$ cat src/rtl/window_shade_pkg.sv
// window_shade_pkg: shared types and constants for the window shade actuator.
//   state_e : controller states (IDLE, SETTLE, MOVE_UP, MOVE_DOWN)
//   dir_e   : last travel direction (NONE, UP, DOWN)
//   LEVEL_W, SHADE_OPEN, SHADE_CLOSED : shade level width and end stops
//   needs_settle() : true when a move must first pause for the reversal dead time
package window_shade_pkg;

    localparam int LEVEL_W = 4;
    localparam logic [LEVEL_W-1:0] SHADE_OPEN   = 4'd0;
    localparam logic [LEVEL_W-1:0] SHADE_CLOSED = 4'd15;

    typedef enum logic [1:0] {
        IDLE,
        SETTLE,
        MOVE_UP,
        MOVE_DOWN
    } state_e;

    typedef enum logic [1:0] {
        NONE,
        UP,
        DOWN
    } dir_e;

    // A reversal is only when a previous direction exists and differs.
    function automatic logic needs_settle(input dir_e last, input logic going_up);
        return (going_up && last == DOWN) || (!going_up && last == UP);
    endfunction

endpackage

$ cat src/rtl/shade_step_timer.sv
// shade_step_timer: loadable down-counter used for both the per-level step
// period and the reversal dead time.
//   clk, rst_n  : clock, asynchronous active-low reset
//   load        : load load_value this cycle (takes priority over counting)
//   load_value  : count to load; expire rises load_value+1 cycles after load
//   value       : current count
//   expire      : count has reached zero (holds at zero until reloaded)
module shade_step_timer #(
    parameter int CNT_W = 10
) (
    input  logic             clk,
    input  logic             rst_n,
    input  logic             load,
    input  logic [CNT_W-1:0] load_value,
    output logic [CNT_W-1:0] value,
    output logic             expire
);

    always_ff @(posedge clk or negedge rst_n) begin
        if (!rst_n) begin
            value <= '0;
        end else if (load) begin
            value <= load_value;
        end else if (value != '0) begin
            value <= value - CNT_W'(1);
        end
    end

    assign expire = (value == '0);

endmodule

$ cat src/rtl/window_shade_actuator.sv
// window_shade_actuator: drives a shade motor to a requested level (0 open,
// 15 closed), stepping one level every STEP_CYCLES cycles and inserting a
// SETTLE_CYCLES motor-off pause before any direction reversal.
//   clk, rst_n               : clock, asynchronous active-low reset
//   wshade, wshade_valid     : requested level and qualifier
//   wshade_ready             : request accepted on valid && ready (IDLE only)
//   limit_top, limit_bottom  : end-stop switches, active-high
//   motor_up, motor_down     : motor drive (never both high)
//   position                 : current shade level
//   busy                     : high outside IDLE
//   done                     : one-cycle pulse when a request completes
// Build option: define SHADE_LIMIT_SW_EN to let the limit switches end a move
// early and snap position to the end stop; otherwise they are ignored.
module window_shade_actuator
    import window_shade_pkg::*;
#(
    parameter int STEP_CYCLES   = 1000,
    parameter int SETTLE_CYCLES = 16
) (
    input  logic               clk,
    input  logic               rst_n,
    input  logic [LEVEL_W-1:0] wshade,
    input  logic               wshade_valid,
    output logic               wshade_ready,
    input  logic               limit_top,
    input  logic               limit_bottom,
    output logic               motor_up,
    output logic               motor_down,
    output logic [LEVEL_W-1:0] position,
    output logic               busy,
    output logic               done
);

    localparam int MAX_CYC = (STEP_CYCLES > SETTLE_CYCLES) ? STEP_CYCLES : SETTLE_CYCLES;
    localparam int CNT_W   = $clog2(MAX_CYC + 1);
    localparam logic [CNT_W-1:0] STEP_LOAD   = CNT_W'(STEP_CYCLES - 1);
    localparam logic [CNT_W-1:0] SETTLE_LOAD = CNT_W'(SETTLE_CYCLES - 1);

    state_e             state;
    dir_e               last_dir;
    logic [LEVEL_W-1:0] target;

    logic               accept;
    logic               going_up;
    logic               timer_load;
    logic [CNT_W-1:0]   timer_load_value;
    logic [CNT_W-1:0]   unused_timer_value;
    logic               timer_expire;

    assign accept   = wshade_valid && wshade_ready;
    assign going_up = (wshade > position);

`ifndef SHADE_LIMIT_SW_EN
    logic unused_limits;
    assign unused_limits = limit_top | limit_bottom;
`endif

    // The timer is reloaded on acceptance of a real move and on every
    // expiry while active, so each step period starts fresh.
    always_comb begin
        timer_load       = 1'b0;
        timer_load_value = STEP_LOAD;
        unique case (state)
            IDLE: begin
                if (accept && wshade != position) begin
                    timer_load = 1'b1;
                    if (needs_settle(last_dir, going_up))
                        timer_load_value = SETTLE_LOAD;
                end
            end
            SETTLE, MOVE_UP, MOVE_DOWN: timer_load = timer_expire;
            default: ;
        endcase
    end

    shade_step_timer #(.CNT_W(CNT_W)) u_timer (
        .clk       (clk),
        .rst_n     (rst_n),
        .load      (timer_load),
        .load_value(timer_load_value),
        .value     (unused_timer_value),
        .expire    (timer_expire)
    );

    always_ff @(posedge clk or negedge rst_n) begin
        if (!rst_n) begin
            state        <= IDLE;
            last_dir     <= NONE;
            target       <= SHADE_OPEN;
            position     <= SHADE_OPEN;
            motor_up     <= 1'b0;
            motor_down   <= 1'b0;
            busy         <= 1'b0;
            done         <= 1'b0;
            wshade_ready <= 1'b0;
        end else begin
            done <= 1'b0;
            unique case (state)
                IDLE: begin
                    wshade_ready <= 1'b1;
                    if (accept) begin
                        target <= wshade;
                        if (wshade == position) begin
                            done <= 1'b1;
                        end else begin
                            busy         <= 1'b1;
                            wshade_ready <= 1'b0;
                            if (needs_settle(last_dir, going_up)) begin
                                state <= SETTLE;
                            end else begin
                                state      <= going_up ? MOVE_UP : MOVE_DOWN;
                                motor_up   <= going_up;
                                motor_down <= !going_up;
                            end
                        end
                    end
                end
                SETTLE: begin
                    if (timer_expire) begin
                        state      <= (target > position) ? MOVE_UP : MOVE_DOWN;
                        motor_up   <= (target > position);
                        motor_down <= !(target > position);
                    end
                end
                MOVE_UP: begin
`ifdef SHADE_LIMIT_SW_EN
                    if (limit_top) begin
                        position     <= SHADE_CLOSED;
                        state        <= IDLE;
                        motor_up     <= 1'b0;
                        done         <= 1'b1;
                        busy         <= 1'b0;
                        wshade_ready <= 1'b1;
                        last_dir     <= UP;
                    end else
`endif
                    if (timer_expire) begin
                        if (position != SHADE_CLOSED)
                            position <= position + 4'd1;
                        if (position == SHADE_CLOSED || position + 4'd1 == target) begin
                            state        <= IDLE;
                            motor_up     <= 1'b0;
                            done         <= 1'b1;
                            busy         <= 1'b0;
                            wshade_ready <= 1'b1;
                            last_dir     <= UP;
                        end
                    end
                end
                MOVE_DOWN: begin
`ifdef SHADE_LIMIT_SW_EN
                    if (limit_bottom) begin
                        position     <= SHADE_OPEN;
                        state        <= IDLE;
                        motor_down   <= 1'b0;
                        done         <= 1'b1;
                        busy         <= 1'b0;
                        wshade_ready <= 1'b1;
                        last_dir     <= DOWN;
                    end else
`endif
                    if (timer_expire) begin
                        if (position != SHADE_OPEN)
                            position <= position - 4'd1;
                        if (position == SHADE_OPEN || position - 4'd1 == target) begin
                            state        <= IDLE;
                            motor_down   <= 1'b0;
                            done         <= 1'b1;
                            busy         <= 1'b0;
                            wshade_ready <= 1'b1;
                            last_dir     <= DOWN;
                        end
                    end
                end
                default: state <= IDLE;
            endcase
        end
    end

endmodule

$ cat config.mk
export PLATFORM = ihp-sg13g2
export DESIGN_NAME = window_shade_actuator
export DESIGN_NICKNAME = d
export VERILOG_FILES = /design/src/rtl/window_shade_pkg.sv /design/src/rtl/shade_step_timer.sv /design/src/rtl/window_shade_actuator.sv
export SDC_FILE = /design/constraint.sdc
export NUM_CORES = 1
export LEC_CHECK = 0
export BUFFER_PORTS_ARGS = -buffer_cell sg13g2_buf_2
export CORE_MARGIN = 30
export CORE_UTILIZATION = 45
export CTS_CLUSTER_DIAMETER = 60
export CTS_CLUSTER_SIZE = 4
export DETAILED_ROUTE_END_ITERATION = 10
export SETUP_SLACK_MARGIN = 0.3
export SLEW_MARGIN = 20
export SYNTH_ARGS = -nofsm -noshare
export SYNTH_HDL_FRONTEND = slang
export SYNTH_SLANG_ARGS = --single-unit
export TNS_END_PERCENT = 10
$ cat constraint.sdc
create_clock -name clk -period 1.73 [get_ports clk]
set_input_delay 0.0865 -clock clk [delete_from_list [all_inputs] [get_ports clk]]
set_output_delay 0.0865 -clock clk [all_outputs]
set_load 0.02 [all_outputs]
==> flow_metrics.env, run 1 <==
export IMPL_status="completed"
export IMPL_dieHeight_um=143
export IMPL_critPathMaxFanout=7
export IMPL_die_width_um=143
export IMPL_power_leakage_nw=203
export IMPL_synth_top_area_cell="dfrbpq_1"
export IMPL_final_nets=260
export IMPL_grt_pass1_wl_um=8630
export IMPL_ys_ff_latch=27
export IMPL_hpwl_um=4160
export IMPL_hold_class="input pin to register"
export IMPL_grt_max_degree=9
export IMPL_critPathArrivalTime_ps=1550
export IMPL_grt_overflow_total=0
export IMPL_ys_seq_area_frac=0.428
export IMPL_num_rows=21
export IMPL_synth_area_top_cells="dfrbpq_1 43%, a21oi_1 6.2%, o21ai_1 5.9%"
export IMPL_synth_nets=211
export IMPL_synth_flop_cell="dfrbpq_1"
export IMPL_final_cell_mix="30 x buf_1, 23 x dfrbpq_1, 21 x a21oi_1"
export IMPL_htreeDepth=2
export IMPL_min_from="wshade[0]"
export IMPL_critPathKind="register to register"
export IMPL_first_global_vias=1535
export IMPL_power_density_nw_per_um2=308
export IMPL_end_kind="register"
export IMPL_clkLatencyLatePin_ps=200
export IMPL_clkSinkCount=27
export IMPL_synth_top_cell_area_share=0.428
export IMPL_synthDistinctLibCells=29
export IMPL_grt_usage=0.0368
export IMPL_fmax_mhz=683
export IMPL_synthCells=202
export IMPL_fin_crit_sh=0.846
export IMPL_numCtsBuffers=5
export IMPL_crit_path_top_delay_cell="dfrbpq_2"
export IMPL_dieArea_um2=20400
export IMPL_tightest_slew_ps=301
export IMPL_fin_skew_ps=8.52
export IMPL_cp_required_ps=1820
export IMPL_via_count=1501
export IMPL_drtPass1Iterations=4
export IMPL_crit_chain="xnor2_1 -> mux2_2 -> o21ai_1 -> a221oi_1 -> buf_2 -> buf_2 -> o21ai_1 -> a21oi_1 -> or3_1"
export IMPL_drive_gt1_frac=0.148
export IMPL_taps=0
export IMPL_r2r_end="motor_up"
export IMPL_synthToLayoutAreaGrowth_pct=13.0
export IMPL_start_kind="register"
export IMPL_finalSetupTns_ps=0
export IMPL_cts_tree="built"
export IMPL_slew_headroom=0.880
export IMPL_cts_root_buf="buf_4"
export IMPL_ant_nets=0
export IMPL_rr_worst_depth=9
export IMPL_critical_path_max_stage_delay_ps=230
export IMPL_ir_drop_uv=2020
export IMPL_hold_end="target[0]"
export IMPL_grt_antenna_before_repair=0
export IMPL_hold_viol_final=0
export IMPL_setup_viol=0
export IMPL_clk_pin_slew_worst_paths_ps=50
export IMPL_postRouteWirelength_um=5450
export IMPL_cap_violations=0
export IMPL_whs_path_depth=2
export IMPL_yosysWarnings=1
export IMPL_post_route_drc_count=0
export IMPL_netlist_area_um2=3090
export IMPL_rsz0062_at_grt="yes"
export IMPL_drv_fanout=0
export IMPL_wl_per_cell_um=21.8
export IMPL_drv_slew=0
export IMPL_final_min_clock_period_ps=1460
export IMPL_avgSynthCellArea_um2=15.3
export IMPL_rr_startpoint="position[2]"
export IMPL_core_um2=6550
export IMPL_n_fill_cell=395
export IMPL_fin_cells=250
export IMPL_io_buffer_count=15
export IMPL_via_per_inst=6.00
export IMPL_final_core_util=0.533
export IMPL_initialDrtViolationCount=61
export IMPL_diodes=0
export IMPL_rrSetupSlack_ps=270
export IMPL_start_util=0.471
export IMPL_final_common_cell="buf_1"
export IMPL_place_congestion=0.477
export IMPL_clock_path_buffers=2
export IMPL_dp_cells=229
export IMPL_ios=18
report_power, final:
| group | switching (W) | internal [W] |
|---|---|---|
| registers | 0 | 0.000808 |
| clock network | 0.000132 | 0.000109 |
| logic | 0.0000167 | 0.0000106 |
| total | 0.000149 | 0.000928 |
final cells by class:
cell class              instances  area, um2  area share
clock buffers                   5       72.6      0.0208
clock inverters                 1       5.44     0.00156
inverters                      10       54.4      0.0156
multi-input cells             157       1620       0.465
flip-flops and latches         27       1330       0.381
repair buffers                 50        405       0.116
stage by stage:
| step | instance area, um2 | total power [W] | setup WS, ps | hold WS (ps) |
|---|---|---|---|---|
| final | 3490 | 0.00108 | 267 | 106 |
| after global routing | 3490 | 0.00111 | 180 | 96.2 |
| after CTS | 3420 | 0.00108 | 253 | 98.9 |
| after detailed placement | 3270 | 0.000845 | 149 | 303 |
| after global placement | 3270 | 0.000845 | 159 | 299 |
| after floorplan | 3100 | 0.000828 | 296 | 184 |
critical path: cells and delay by family (launching register included):
kind	cells	cell delay [ps]
flip-flops	1	230
AO/OA/AOI/OAI	4	390
buffers and inverters	2	190
AND/OR/NAND/NOR	1	150
XOR/XNOR	1	170
multiplexers	1	220
metal layers:
layer | global-route usage | vias to the layer above | wire, um
Metal3 | 0.0648 | 19 | 2590
Metal1 | - | 815 | -
Metal4 | 0 | 0 | 85
Metal5 | 0 | - | 0
Metal2 | 0.0841 | 667 | 2770
repair_timing:
action                     in CTS  in global routing
hold buffers                    0                  0
resized for setup               4                  5
setup buffers                   7                  8
pin swaps                       4                  6
setup endpoints to repair      19                 19
hold endpoints to repair        0                  0
sequential cells by signal (all words and copies together), names as in the netlist:
| register | count |
|---|---|
| wshade_ready | 1 |
| done | 1 |
| motor_down | 1 |
| position | 4 |
| busy | 1 |
| state | 2 |
| u_timer.value | 10 |
| last_dir | 2 |
| motor_up | 1 |
| target | 4 |
synth_stat cells, types with 2 or more instances:
cell      instances
nor3_1            7
a221oi_1          4
a21oi_1          21
nand3_1           4
nand2_1          17
buf_4             2
mux2_1            5
or3_2             2
or3_1             2
buf_1             3
xnor2_1           7
inv_1            10
nor2b_1          13
nor2_1           16
nor4_1            5
buf_8             2
dfrbpq_1         27
a21o_1            4
nand2b_1         10
a22oi_1           2
o21ai_1          20
xor2_1           10
and2_1            3
worst max path at each step:
| stage | startpoint | to | slack (ps) | depth (start not counted) |
|---|---|---|---|---|
| 6_report | position[2] | motor_up | 270 | 9 |
| 4_1_cts | target[2] | motor_up | 250 | 8 |
| 3_3_place_gp | u_timer.value[0] | busy | 160 | 6 |
| 2_1_floorplan | position[2] | busy | 300 | 8 |
| 5_1_grt | position[2] | busy | 180 | 9 |
| 3_5_place_dp | u_timer.value[0] | busy | 150 | 6 |
logic make-up (layout without fill, tap and decap cells):
group,after synthesis,count (layout),share of synthesized area
mux,6,6,0.0358
buf+inv,18,66,0.0523
simple gates,83,83,0.241
xor+xnor,17,17,0.0799
flops,27,27,0.428
compound gates,51,51,0.163
Power figures use the tool's default switching activity.
==> run 2: changes to the inputs <==
--- a/config.mk
+++ b/config.mk
@@ -11,6 +11,7 @@
 export CTS_CLUSTER_DIAMETER = 60
 export CTS_CLUSTER_SIZE = 4
 export DETAILED_ROUTE_END_ITERATION = 10
+export PLACE_DENSITY = 0.67
 export SETUP_SLACK_MARGIN = 0.3
 export SLEW_MARGIN = 20
 export SYNTH_ARGS = -nofsm -noshare
==> constraint.sdc (replaced) <==
create_clock -name clk -period 1.2 [get_ports clk]
set_input_delay 0.06 -clock clk [delete_from_list [all_inputs] [get_ports clk]]
set_output_delay 0.06 -clock clk [all_outputs]
set_load 0.02 [all_outputs]
==> run 2 against run 1 <==
Effect of this change:
- the run now ends with setup timing unresolved
- sequential cell count unchanged
- highest routed layer unchanged
- cell area increased by 12%
- wire length increased by 9.8%
- sequential power increased by 45%
- utilization increased by 6.4 points
- final cell count increased by 17%
- via count increased by 10%
==> flow_metrics.env, run 2 (synthesized netlist as in run 1, its figures left out) <==
export IMPL_ios=18
export IMPL_r2r_end="wshade_ready"
export IMPL_first_global_vias=1664
export IMPL_drv_slew=0
export IMPL_dieHeight_um=143
export IMPL_grt_usage=0.0409
export IMPL_drive_gt1_frac=0.205
export IMPL_rr_startpoint="position[2]"
export IMPL_via_count=1653
export IMPL_largest_register_ffs=10
export IMPL_violations="setup timing"
export IMPL_regMostFlops="u_timer.value"
export IMPL_core_um2=6550
export IMPL_wl_metal3_um=2860
export IMPL_diodes=0
export IMPL_clkSinkCount=27
export IMPL_ant_nets=0
export IMPL_fin_skew_ps=7.69
export IMPL_setup_viol=17
export IMPL_final_cell_mix="61 x buf_1, 28 x buf_2, 23 x dfrbpq_1"
export IMPL_initialDrtViolationCount=84
export IMPL_htreeDepth=2
export IMPL_io_buffer_count=15
export IMPL_cp_required_ps=1280
export IMPL_start_util=0.471
export IMPL_cap_violations=0
export IMPL_status="finished with violations"
export IMPL_metal2_length_um=2900
export IMPL_ir_drop_uv=3690
export IMPL_total_power_w=0.00159
export IMPL_final_min_clock_period_ps=1430
export IMPL_grt_pass1_wl_um=9570
export IMPL_hold_end="target[0]"
export IMPL_grt_overflow_total=0
export IMPL_via_per_inst=5.64
export IMPL_critPathMaxFanout=5
export IMPL_top_regs="u_timer.value: 10 flops, position: 4 flops, target: 4 flops"
export IMPL_die_width_um=143
export IMPL_drtPass1Iterations=4
export IMPL_tightest_slew_ps=243
export IMPL_rrSetupSlack_ps=-230
export IMPL_fin_crit_sh=1.19
export IMPL_wl_metal4_um=220
export IMPL_min_from="wshade[0]"
export IMPL_final_common_cell="buf_1"
export IMPL_critPathArrivalTime_ps=1510
export IMPL_wl_per_cell_um=20.4
export IMPL_drv_fanout=0
export IMPL_pre_cts_slack_ps=-217
export IMPL_grt_max_degree=9
export IMPL_clock_path_buffers=2
export IMPL_final_nets=301
export IMPL_hold_class="input pin to register"
export IMPL_cts_tree="built"
export IMPL_rsz0062_at_grt="yes"
export IMPL_clk_pin_slew_worst_paths_ps=60
export IMPL_power_leakage_nw=185
export IMPL_synthToLayoutAreaGrowth_pct=26.5
export IMPL_clkLatencyLatePin_ps=200
export IMPL_grt_antenna_before_repair=0
export IMPL_power_density_nw_per_um2=407
export IMPL_rr_worst_depth=8
export IMPL_dieArea_um2=20400
export IMPL_end_kind="register"
export IMPL_place_congestion=0.470
export IMPL_taps=0
export IMPL_start_kind="register"
export IMPL_hold_viol_final=0
export IMPL_slew_headroom=0.903
export IMPL_hpwl_um=4590
export IMPL_postRouteWirelength_um=5980
export IMPL_numCtsBuffers=5
export IMPL_post_route_drc_count=0
export IMPL_setup_slack_ps=-234
export IMPL_num_rows=21
export IMPL_cts_root_buf="buf_4"
export IMPL_fmax_mhz=697
export IMPL_critPathKind="register to register"
export IMPL_whs_path_depth=2
run 2: changes by cell type in the layout (fill, tap and decap cells not counted), moves of 3 or more:
cell	previous run	this run
nor2_2	0	3
buf_2	19	28
nor2_1	16	13
nor4_2	2	5
buf_1	30	61
nor4_1	4	1
run 2: worst max path at each step:
| stage | startpoint | endpoint | depth (start not counted) |
|---|---|---|---|
| finish | position[2] | wshade_ready | 8 |
| global route | target[1] | wshade_ready | 9 |
| CTS | position[1] | motor_down | 8 |
| global placement | position[1] | motor_down | 8 |
| detailed placement | position[1] | motor_down | 8 |
| floorplan | position[2] | busy | 8 |
run 2: worst max-delay path: stages, from the launching register on:
cell and delay [ps]:
dfrbpq_2 230, xnor2_1 120, mux2_2 210, o21ai_1 90, a221oi_1 110, a221oi_1 260, buf_4 170, a21oi_1 60
nor2_1 60
run 2: cell type report:
type	count	area, um2
fill	355	2640
timing repair buffer	91	749
inverter	10	54.4
sequential	27	1330
multi-input combinational	157	1680
clock inverter	1	5.44
clock buffer	7	87.1
run 2: per-stage QoR:
step / instances / hold slack (ps) / utilization / TNS [ps] / instance area (um2)
6_report: 293 / 80.7 / 0.597 / -2520 / 3910
5_1_grt: 293 / 70.3 / 0.597 / -4230 / 3910
4_1_cts: 288 / 69.7 / 0.583 / -2310 / 3820
3_5_place_dp: 279 / 278 / 0.560 / -2150 / 3670
3_3_place_gp: 279 / 278 / 0.560 / -2110 / 3670
2_1_floorplan: 202 / 157 / - / -2830 / 3100
run 2: per-layer routing:
layer,vias to the layer above,track usage,share of wire
Metal5,-,0,0
Metal4,0,0,0.037
Metal3,40,0.0728,0.48
Metal2,715,0.0927,0.49
Metal1,898,-,-
run 2: power breakdown:
part	total, W	internal [W]	switching, W
Sequential	0.00117	0.00117	0
Clock	0.000381	0.000176	0.000205
Combinational	0.0000455	0.0000183	0.0000272
run 2: timing repair:
item,4_1_cts,5_1_grt
hold buffers,0,0
gates resized for setup,11,13
pin swaps,12,11
endpoints found under the setup margin,23,27
setup buffers,1,5
==> run 3: changes to the inputs <==
--- a/config.mk
+++ b/config.mk
@@ -7,11 +7,11 @@
 export LEC_CHECK = 0
 export BUFFER_PORTS_ARGS = -buffer_cell sg13g2_buf_2
 export CORE_MARGIN = 30
-export CORE_UTILIZATION = 45
+export CORE_UTILIZATION = 53
 export CTS_CLUSTER_DIAMETER = 60
 export CTS_CLUSTER_SIZE = 4
 export DETAILED_ROUTE_END_ITERATION = 10
-export PLACE_DENSITY = 0.67
+export PLACE_DENSITY = 0.77
 export SETUP_SLACK_MARGIN = 0.3
 export SLEW_MARGIN = 20
 export SYNTH_ARGS = -nofsm -noshare
==> run 3 against run 2 <==
Effect of this change:
- the run still ends with setup timing unresolved
- critical endpoint is now motor_down
- final cell count shrank 2.0%
- die area shrank 8.9%
- largest power group unchanged
- global-route usage grew 0.46 points
- hold slack gained 7.8 ps
- register-to-register slack gained 50 ps
- clock power shrank 3%
- total power shrank 0.89%
- clock skew grew 2.1 ps
- count of clock-buffer cells in the layout is the same
- critical path depth shrank 1
- cell area shrank 1.7%
- sequential share of layout area grew 0.53 points
==> flow_metrics.env, run 3 (synthesized netlist as in run 1, its figures left out) <==
export IMPL_status="finished with violations"
export IMPL_violations="setup timing"
export IMPL_power_leakage_nw=133
export IMPL_critical_path_max_stage_delay_ps=240
export IMPL_drv_fanout=0
export IMPL_metal2_length_um=3420
export IMPL_numCtsBuffers=5
export IMPL_hold_viol_final=0
export IMPL_fin_crit_sh=1.16
export IMPL_power_density_nw_per_um2=410
export IMPL_cts_tree="built"
export IMPL_hold_class="input pin to register"
export IMPL_p_comb_frac=0.028
export IMPL_first_global_vias=1658
export IMPL_fmax_mhz=721
export IMPL_via_per_inst=5.71
export IMPL_slew_headroom=0.903
export IMPL_grt_overflow_total=0
export IMPL_grt_usage=0.0455
export IMPL_start_util=0.539
export IMPL_grt_antenna_before_repair=0
export IMPL_drtPass1Iterations=4
export IMPL_postRouteWirelength_um=6000
export IMPL_ios=18
export IMPL_taps=0
export IMPL_cap_violations=0
export IMPL_cp_num_buf_inv=0
export IMPL_via_count=1638
export IMPL_p_seq_frac=0.738
export IMPL_critPathMaxFanout=7
export IMPL_place_congestion=0.484
export IMPL_clkLatencyLatePin_ps=200
export IMPL_p_sw_frac=0.139
export IMPL_diodes=0
export IMPL_cp_top_family="compound AO/OA/AOI/OAI gates"
export IMPL_fin_skew_ps=9.78
export IMPL_synthToLayoutAreaGrowth_pct=24.4
export IMPL_cp_required_ps=1280
export IMPL_final_min_clock_period_ps=1390
export IMPL_rsz0062_at_grt="yes"
export IMPL_p_int_w=0.00136
export IMPL_top_regs="u_timer.value: 10 flops, position: 4 flops, target: 4 flops"
export IMPL_post_route_drc_count=0
export IMPL_crit_path_top_delay_cell="dfrbpq_2"
export IMPL_setup_viol=14
export IMPL_dp_cells=274
export IMPL_ant_nets=0
export IMPL_grt_pass1_wl_um=9600
export IMPL_die_width_um=136
export IMPL_wl_metal3_um=2450
export IMPL_num_rows=20
export IMPL_final_nets=295
export IMPL_wl_metal4_um=125
export IMPL_final_cell_mix="55 x buf_1, 31 x buf_2, 24 x dfrbpq_1"
export IMPL_io_buffer_count=15
export IMPL_drv_slew=0
export IMPL_cts_root_buf="buf_4"
export IMPL_final_common_cell="buf_1"
export IMPL_crit_chain="nand2b_1 -> o21ai_1 -> a221oi_1 -> mux2_1 -> o21ai_1 -> nor2b_2 -> mux2_1"
export IMPL_fin_cells=287
export IMPL_n_fill_cell=319
export IMPL_clock_path_buffers=2
export IMPL_whs_ps=88.5
export IMPL_start_kind="register"
export IMPL_pre_cts_slack_ps=-267
export IMPL_hpwl_um=4710
export IMPL_dieArea_um2=18600
export IMPL_critPathKind="register to register"
export IMPL_critPathArrivalTime_ps=1470
export IMPL_initialDrtViolationCount=94
export IMPL_regMostFlops="u_timer.value"
export IMPL_largest_register_ffs=10
export IMPL_wl_per_cell_um=20.9
export IMPL_dieHeight_um=136
export IMPL_clk_pin_slew_worst_paths_ps=50
export IMPL_p_clk_frac=0.234
export IMPL_drive_gt1_frac=0.199
export IMPL_grt_max_degree=9
export IMPL_core_um2=5730
export IMPL_ir_drop_uv=2720
export IMPL_end_kind="register"
export IMPL_htreeDepth=2
export IMPL_clkSinkCount=27
export IMPL_tightest_slew_ps=243
export IMPL_switching_power_w=0.000219
export IMPL_setup_slack_ps=-186
[run 3: cell type report]
cell class | count | area, um2 | area share
sequential | 27 | 1330 | 0.345
clock inverter | 1 | 5.44 | 0.00142
inverter | 10 | 54.4 | 0.0142
multi-input combinational | 157 | 1680 | 0.437
timing repair buffer | 85 | 689 | 0.179
clock buffer | 7 | 87.1 | 0.0227
[run 3: repair_timing]
| item | in CTS | in global routing |
|---|---|---|
| hold buffers | 0 | 0 |
| pin swaps | 12 | 5 |
| endpoints found under the setup margin | 23 | 27 |
| setup buffers | 4 | 1 |
| gates resized for setup | 19 | 2 |
| gates cloned | 0 | 0 |
[run 3: stage by stage]
step | util | setup TNS (ps) | total power [W] | cell area, um2
floorplan | - | -2830 | 0.00119 | 3100
global placement | 0.630 | -2350 | 0.00122 | 3610
detailed placement | 0.630 | -2700 | 0.00122 | 3610
CTS | 0.668 | -2250 | 0.00159 | 3830
global route | 0.671 | -4310 | 0.00162 | 3840
finish | 0.671 | -2040 | 0.00158 | 3840
[run 3: worst paths after layout]
path	slack, ps	cells past startpoint	end	start
worst max-delay path	-190	7	motor_down	position[0]
worst min-delay path	90	2	target[2]	wshade[2]
worst max register to register	-190	7	motor_down	position[0]
worst min register to register	320	1	motor_down	motor_down
max in group asynchronous	790	2	position[1]	rst_n
min in group asynchronous	100	1	u_timer.value[3]	rst_n
[run 3: routing by layer]
layer,vias to the layer above,GRT usage,part of all wire
Metal5,-,0,0
Metal4,0,0.00102,0.021
Metal3,29,0.0681,0.41
Metal2,725,0.119,0.57
Metal1,884,-,-
[run 3: power by group through the flow]
| stage | combinational, W | sequential (W) | clock, W |
|---|---|---|---|
| final | 0.0000445 | 0.00116 | 0.000369 |
| after global routing | 0.0000488 | 0.00116 | 0.000411 |
| after CTS | 0.0000446 | 0.00116 | 0.000383 |
| after detailed placement | 0.0000427 | 0.00118 | 0 |
| after global placement | 0.0000420 | 0.00118 | 0 |
| after floorplan | 0.0000120 | 0.00118 | 0 |
